<file path="config.mk">
export PLATFORM = ihp-sg13g2
export DESIGN_NAME = calc_energy_seq_flat
export DESIGN_NICKNAME = d
export VERILOG_FILES = /design/src/rtl/calc_energy_seq_if.sv /design/src/rtl/calc_energy_seq.sv /design/src/flat_wrapper.sv
export SDC_FILE = /design/constraint.sdc
export NUM_CORES = 2
export LEC_CHECK = 0
export CORE_MARGIN = 20
export CORE_UTILIZATION = 30
export DETAILED_ROUTE_END_ITERATION = 16
export DONT_BUFFER_PORTS = 1
export SYNTH_ARGS = -nofsm -noshare
export SYNTH_HDL_FRONTEND = slang
export SYNTH_SLANG_ARGS = --single-unit
</file>
<file path="constraint.sdc">
create_clock -name clk -period 8.59 [get_ports clk]
set_input_delay 1.718 -clock clk [delete_from_list [all_inputs] [get_ports clk]]
set_output_delay 1.718 -clock clk [all_outputs]
set_load 0.02 [all_outputs]
</file>
<file path="src/rtl/calc_energy_seq_if.sv">
// ---------------------------------------------------------------------------
// calc_energy_seq_if
// Handshake bundle between the candidate-sequence generator, the energy
// calculator and the best-energy tracker.
//   a          sequence, a[i]=1 means s_i=+1, a[i]=0 means s_i=-1
//   in_valid   producer presents a sequence on a
//   in_ready   calculator can accept a sequence
//   energy     LABS energy E = sum C_k^2, unsigned, saturating
//   peak       peak sidelobe max |C_k|
//   overflow   energy was clamped at 2^E_WIDTH-1
//   out_valid  energy/peak/overflow hold a complete result
//   out_ready  consumer accepts the result
// Modports: master = producer/consumer side, slave = calculator side.
// ---------------------------------------------------------------------------
interface calc_energy_seq_if #(
    parameter int SEQ_WIDTH = 40,
    parameter int E_WIDTH   = 16
);
    logic [SEQ_WIDTH-1:0] a;
    logic                 in_valid;
    logic                 in_ready;
    logic [E_WIDTH-1:0]   energy;
    logic [7:0]           peak;
    logic                 overflow;
    logic                 out_valid;
    logic                 out_ready;

    modport master (
        output a, in_valid, out_ready,
        input  in_ready, energy, peak, overflow, out_valid
    );

    modport slave (
        input  a, in_valid, out_ready,
        output in_ready, energy, peak, overflow, out_valid
    );
endinterface

</file>
<file path="src/rtl/calc_energy_seq.sv">
// ---------------------------------------------------------------------------
// calc_energy_seq
// Multi-cycle LABS energy calculator. Accepts one +/-1 sequence, evaluates
// the aperiodic autocorrelations C_k for k = 1..SEQ_WIDTH-1, LANES shifts
// per cycle, and accumulates E = sum C_k^2 (saturating) and max |C_k|.
// Ports:
//   clk   rising-edge clock
//   rst   synchronous active-high reset
//   bus   calc_energy_seq_if.slave (a/in_valid/in_ready in,
//         energy/peak/overflow/out_valid/out_ready out)
// Latency: ceil((SEQ_WIDTH-1)/LANES) cycles from accept to out_valid.
// ---------------------------------------------------------------------------
module calc_energy_seq #(
    parameter int SEQ_WIDTH = 40,
    parameter int LANES     = 4,
    parameter int E_WIDTH   = 16
) (
    input logic              clk,
    input logic              rst,
    calc_energy_seq_if.slave bus
);

    // Shift index must hold the largest k + LANES reached before DONE.
    localparam int KW   = $clog2(SEQ_WIDTH + LANES + 1);
    // Holds N-k and 2*popcount (both < 512 for N <= 255).
    localparam int CW   = 10;
    // |C| <= 254, so C^2 fits 16 bits; the sum adds room for LANES terms
    // plus the running energy so nothing wraps before the clamp.
    localparam int SUMW = E_WIDTH + 16 + $clog2(LANES + 1) + 1;
    localparam logic [SUMW-1:0] E_MAX = {{(SUMW-E_WIDTH){1'b0}}, {E_WIDTH{1'b1}}};

    typedef enum logic [1:0] {
        IDLE,
        RUN,
        DONE
    } state_t;

    state_t               state_q;
    logic [SEQ_WIDTH-1:0] seq_q;
    logic [KW-1:0]        k_q;
    logic [E_WIDTH-1:0]   energy_q;
    logic [7:0]           peak_q;
    logic                 overflow_q;

    logic [SUMW-1:0]      sq_sum;
    logic [SUMW-1:0]      sum_full;
    logic                 sat_ovf;
    logic [E_WIDTH-1:0]   energy_next;
    logic [7:0]           cyc_peak;
    logic                 last_run;
    logic                 in_ready;
    logic                 accept;

    // |C_k| for one shift: (N-k) - 2*popcount(s[i] ^ s[i+k]) over the
    // overlapping N-k positions. Caller guarantees k <= N-1.
    function automatic logic [7:0] lane_mag(input logic [SEQ_WIDTH-1:0] s,
                                            input logic [KW-1:0]        kj);
        logic [SEQ_WIDTH-1:0] diff;
        logic [CW-1:0]        len;
        logic [CW-1:0]        pop2;
        diff = s ^ (s >> kj);
        len  = CW'(SEQ_WIDTH) - CW'(kj);
        pop2 = '0;
        for (int i = 0; i < SEQ_WIDTH; i++) begin
            if (CW'(i) < len) begin
                pop2 = pop2 + {{(CW-1){1'b0}}, diff[i]};
            end
        end
        pop2 = pop2 << 1;
        if (pop2 > len) begin
            lane_mag = 8'(pop2 - len);
        end else begin
            lane_mag = 8'(len - pop2);
        end
    endfunction

    // Per-cycle lane evaluation, saturating accumulate and peak update.
    always_comb begin
        logic [KW-1:0] kj;
        logic [7:0]    mag;
        logic [15:0]   mag16;
        sq_sum   = '0;
        cyc_peak = peak_q;
        for (int j = 0; j < LANES; j++) begin
            kj  = k_q + KW'(j);
            mag = '0;
            // Lanes past k = N-1 in the final cycle contribute nothing.
            if (kj <= KW'(SEQ_WIDTH - 1)) begin
                mag = lane_mag(seq_q, kj);
            end
            mag16  = {8'b0, mag};
            sq_sum = sq_sum + SUMW'(mag16 * mag16);
            if (mag > cyc_peak) begin
                cyc_peak = mag;
            end
        end
        sum_full    = SUMW'(energy_q) + sq_sum;
        sat_ovf     = sum_full > E_MAX;
        energy_next = sat_ovf ? {E_WIDTH{1'b1}} : sum_full[E_WIDTH-1:0];
    end

    assign last_run = (k_q + KW'(LANES)) > KW'(SEQ_WIDTH - 1);

    // Ready in DONE only when the current result is being taken, so a new
    // sequence can be accepted on the same edge the result is released.
    assign in_ready = ~rst & ((state_q == IDLE) | ((state_q == DONE) & bus.out_ready));
    assign accept   = bus.in_valid & in_ready;

    // NOTE: sequential state uses non-blocking assignments so every register
    // samples pre-edge values; blocking here would chain updates in one edge.
    always_ff @(posedge clk) begin
        if (rst) begin
            // NOTE: seq_q is reset too; it is a single register, not a memory,
            // and a known value keeps the datapath free of X after reset.
            state_q    <= IDLE;
            seq_q      <= '0;
            k_q        <= '0;
            energy_q   <= '0;
            peak_q     <= '0;
            overflow_q <= 1'b0;
        end else if (accept) begin
            seq_q      <= bus.a;
            k_q        <= KW'(1);
            energy_q   <= '0;
            peak_q     <= '0;
            overflow_q <= 1'b0;
            state_q    <= RUN;
        end else begin
            case (state_q)
                RUN: begin
                    energy_q   <= energy_next;
                    overflow_q <= overflow_q | sat_ovf;
                    peak_q     <= cyc_peak;
                    k_q        <= k_q + KW'(LANES);
                    if (last_run) begin
                        state_q <= DONE;
                    end
                end
                DONE: begin
                    if (bus.out_ready) begin
                        state_q <= IDLE;
                    end
                end
                default: begin
                end
            endcase
        end
    end

    assign bus.in_ready  = in_ready;
    assign bus.out_valid = (state_q == DONE);
    assign bus.energy    = energy_q;
    assign bus.peak      = peak_q;
    assign bus.overflow  = overflow_q;

endmodule

</file>
<file path="src/flat_wrapper.sv">
// flat-port wrapper written by rule: the top's interface ports become plain ports
module calc_energy_seq_flat 
#(
    parameter int SEQ_WIDTH = 40,
    parameter int LANES     = 4,
    parameter int E_WIDTH   = 16
)
  (clk, rst, bus_a, bus_in_valid, bus_out_ready, bus_in_ready, bus_energy, bus_peak, bus_overflow, bus_out_valid);
  calc_energy_seq_if #(.SEQ_WIDTH(SEQ_WIDTH), .E_WIDTH(E_WIDTH)) bus_i ();
  input logic clk;
  input logic rst;
  input wire logic [$bits(bus_i.a)-1:0] bus_a;
  input wire logic [$bits(bus_i.in_valid)-1:0] bus_in_valid;
  input wire logic [$bits(bus_i.out_ready)-1:0] bus_out_ready;
  output wire logic [$bits(bus_i.in_ready)-1:0] bus_in_ready;
  output wire logic [$bits(bus_i.energy)-1:0] bus_energy;
  output wire logic [$bits(bus_i.peak)-1:0] bus_peak;
  output wire logic [$bits(bus_i.overflow)-1:0] bus_overflow;
  output wire logic [$bits(bus_i.out_valid)-1:0] bus_out_valid;
  assign bus_i.a = bus_a;
  assign bus_i.in_valid = bus_in_valid;
  assign bus_i.out_ready = bus_out_ready;
  assign bus_in_ready = bus_i.in_ready;
  assign bus_energy = bus_i.energy;
  assign bus_peak = bus_i.peak;
  assign bus_overflow = bus_i.overflow;
  assign bus_out_valid = bus_i.out_valid;
  calc_energy_seq #(.SEQ_WIDTH(SEQ_WIDTH), .LANES(LANES), .E_WIDTH(E_WIDTH)) u_core (.clk(clk), .rst(rst), .bus(bus_i));
endmodule
</file>
==> qor.yml <==
antenna_found_initial: 2
violations: "fanout limit, setup timing"
firstDrtPassIters: 5
h-tree-depth: 4
relSlewSlack_pct: 83.3
path_delay_family: "compound AO/OA/AOI/OAI gates"
hold_viol_final: 0
grt_pass1_vias: 42100
taps: 0
required_ps: 8690
worst_slew_pin_slew_ps: 417
cp_slowest_stage_delay_ps: 370
path_max_fanout: 8
finalInstanceArea_sq_um: 75500
place_congestion: 0.600
area_delta_synth_final_pct: 24.2
netlist_instances: 5544
wl_metal3_microns: 77100
metal4_length_microns: 22600
die_x_microns: 490
slew_viol_final: 0
routed_wl_microns: 190000
rsz0062_at_grt: "yes"
path_common_cell: "buf_1"
finalCritPeriodShare_pct: 115
drt_iter0_markers: 3596
crit_type: "reg -> reg"
clockBufferDepth: 2
max_freq_ghz: 0.101
fp-row-count: 118
yosys-top-cells-count: "nand2_1, o21ai_1, buf_1"
via_count: 46200
cts.sinks: 70
fillers: 13500
grt_start_max_net_pins: 47
cp.buffers_inverters: 24
synth-seq-cells: 70
status: "complete, but fails checks"
crit_arrival_ps: 9960
vias_per_cell: 6.26
hp-class: "reg -> reg"
die_h_microns: 490
start_kind: "flop"
preCtsSetupSlack_ps: -1490
final-setup-viol-count: 22
initial_core_util_pct: 30.3
synth_flop_cell: "dfrbpq_1"
clock_skew_ps: 15.2
final.min_clock_period_ps: 9860
cp-end-kind: "flop"
fp.coreArea_sq_um: 201000
yosysMostFrequentCell: "nand2_1"
placed_cell_area_sq_um: 71500
worst_hold_slack_ps: 360
yosysWarningCount: 1
antenna_left: 0
gr-total-overflow: 0
io_buffer_count: 0
grt_usage_pct: 9.68
synth_seq_area_share_pct: 5.64
syn_area_sq_um: 60800
cts-root-buf: "buf_16"
setup_slack_ps: -1270
diodes: 0
io_pins: 71
layout.nets: 7418
place.detailed.hpwl_microns: 161000
cts_buffers: 17
yosysUniqueCellTypes: 43
drive_above_1_share_pct: 8.17
synth_area_leaders: "xnor2_1, o21ai_1, nand2_1"
wl_per_cell_microns: 25.8
synth.top_cell.area_share_pct: 11.7
slowest_stage: "nor4_1"
metal2Wirelength_microns: 88900
clkSlewWorstSetupHoldPaths_ps: 30
yosysTopAreaCell: "xnor2_1"
seq_area_sq_um: 3430
grt_pass1_wl_microns: 283000
cts_tree: "built"
multiInputGateArea_sq_um: 49100
dieArea_sq_um: 240000
clock_latency_ps: 220
drc: 0
drv_fanout: 1
cap_violations: 0
syn_avg_cell_area_sq_um: 11.0
-- cells by family after synthesis --
logic type                share of synthesized area, %
and+or+nand+nor                                   32.7
AOI/OAI and AO/OA                                 21.6
buffers and inverters                             14.5
xor gates and xnor gates                          15.7
muxes                                             9.81
DFF                                               5.64
other                                           0.0239
-- worst paths after layout --
| path | from | end | slack [ps] | depth (start not counted) |
|---|---|---|---|---|
| worst min register to register | u_core.state_q[0]$_SDFFE_PP0P_ | u_core.state_q[0]$_SDFFE_PP0P_ | 360 | 2 |
| worst max register to register | u_core.k_q[2]$_SDFFE_PP0P_ | u_core.bus.energy[11]$_SDFFE_PP0P_ | -1270 | 78 |
| worst max-delay path | u_core.k_q[2]$_SDFFE_PP0P_ | u_core.bus.energy[11]$_SDFFE_PP0P_ | -1270 | 78 |
| worst min-delay path | u_core.state_q[0]$_SDFFE_PP0P_ | u_core.state_q[0]$_SDFFE_PP0P_ | 360 | 2 |
-- worst min-delay path: cells and delay by family (launching register included) --
family          cells  cell delay, ps
compound gates      1              80
simple gates        1              30
flops               1             210
-- per-stage QoR --
| stage | instances | util, % | TNS (ps) |
|---|---|---|---|
| 6_report | 7382 | 37.6 | -22800 |
| 5_1_grt | 7382 | 37.6 | -36900 |
| 4_1_cts | 7281 | 37.1 | -14170 |
| 3_5_place_dp | 7066 | 35.6 | -27220 |
| 3_3_place_gp | 7066 | 35.6 | -21520 |
| 2_1_floorplan | 5614 | - | -6530 |
-- per-layer routing --
| layer | part of all wire (%) | track usage, % |
|---|---|---|
| Metal2 | 47 | 23.9 |
| Metal3 | 41 | 14.4 |
| Metal4 | 12 | 1.23 |
| Metal5 | 0.79 | 0.144 |
-- area by class of cell --
| cell class | count | share of cell area, % |
|---|---|---|
| Clock inverter | 10 | 0.0721 |
| Tie cell | 72 | 0.692 |
| Multi-Input combinational cell | 4467 | 65.1 |
| Sequential cell | 70 | 4.55 |
| Inverter | 182 | 1.33 |
| Clock buffer | 17 | 1.02 |
| Timing Repair Buffer | 2564 | 27.3 |
-- what timing repair did --
action | CTS | global route
setup buffers | 190 | 104
pin swaps | 208 | 165
hold buffers | 0 | 0
endpoints found under the setup margin | 22 | 22
gates resized for setup | 139 | 72
-- placed cells by master, fill, tap and decap left out, types with 29 or more instances in the layout --
cell type	Yosys	routed
buf_2	212	274
nor3_1	157	142
and3_1	60	60
buf_4	65	47
dfrbpq_1	70	68
or2_1	98	98
nand2b_1	154	149
buf_8	45	61
nor4_1	61	51
and4_1	33	31
nor2_2	11	29
nor2b_1	92	87
and2_1	167	160
a21oi_2	19	54
mux4_1	52	52
or3_1	36	36
nand3_1	211	211
mux2_1	213	204
buf_1	494	2178
tiehi	1	70
xnor2_1	488	488
a22oi_1	111	111
a221oi_1	104	104
inv_1	179	187
o21ai_1	517	517
nand3b_1	30	30
a21oi_1	380	345
nand2_1	538	523
or4_1	34	34
nor2_1	464	446
nand4_1	75	75
xor2_1	168	168
a21o_1	156	152
-- state kept, by name, indices dropped and copies added (netlist names) --
register             count
u_core.state_q           2
u_core.seq_q            40
u_core.k_q               5
u_core.bus.peak          6
u_core.bus.energy       16
u_core.bus.overflow      1
Power is left out: the tool's default activity adds up to more than one toggle a clock period on the data nets, which glitch-free logic cannot reach.
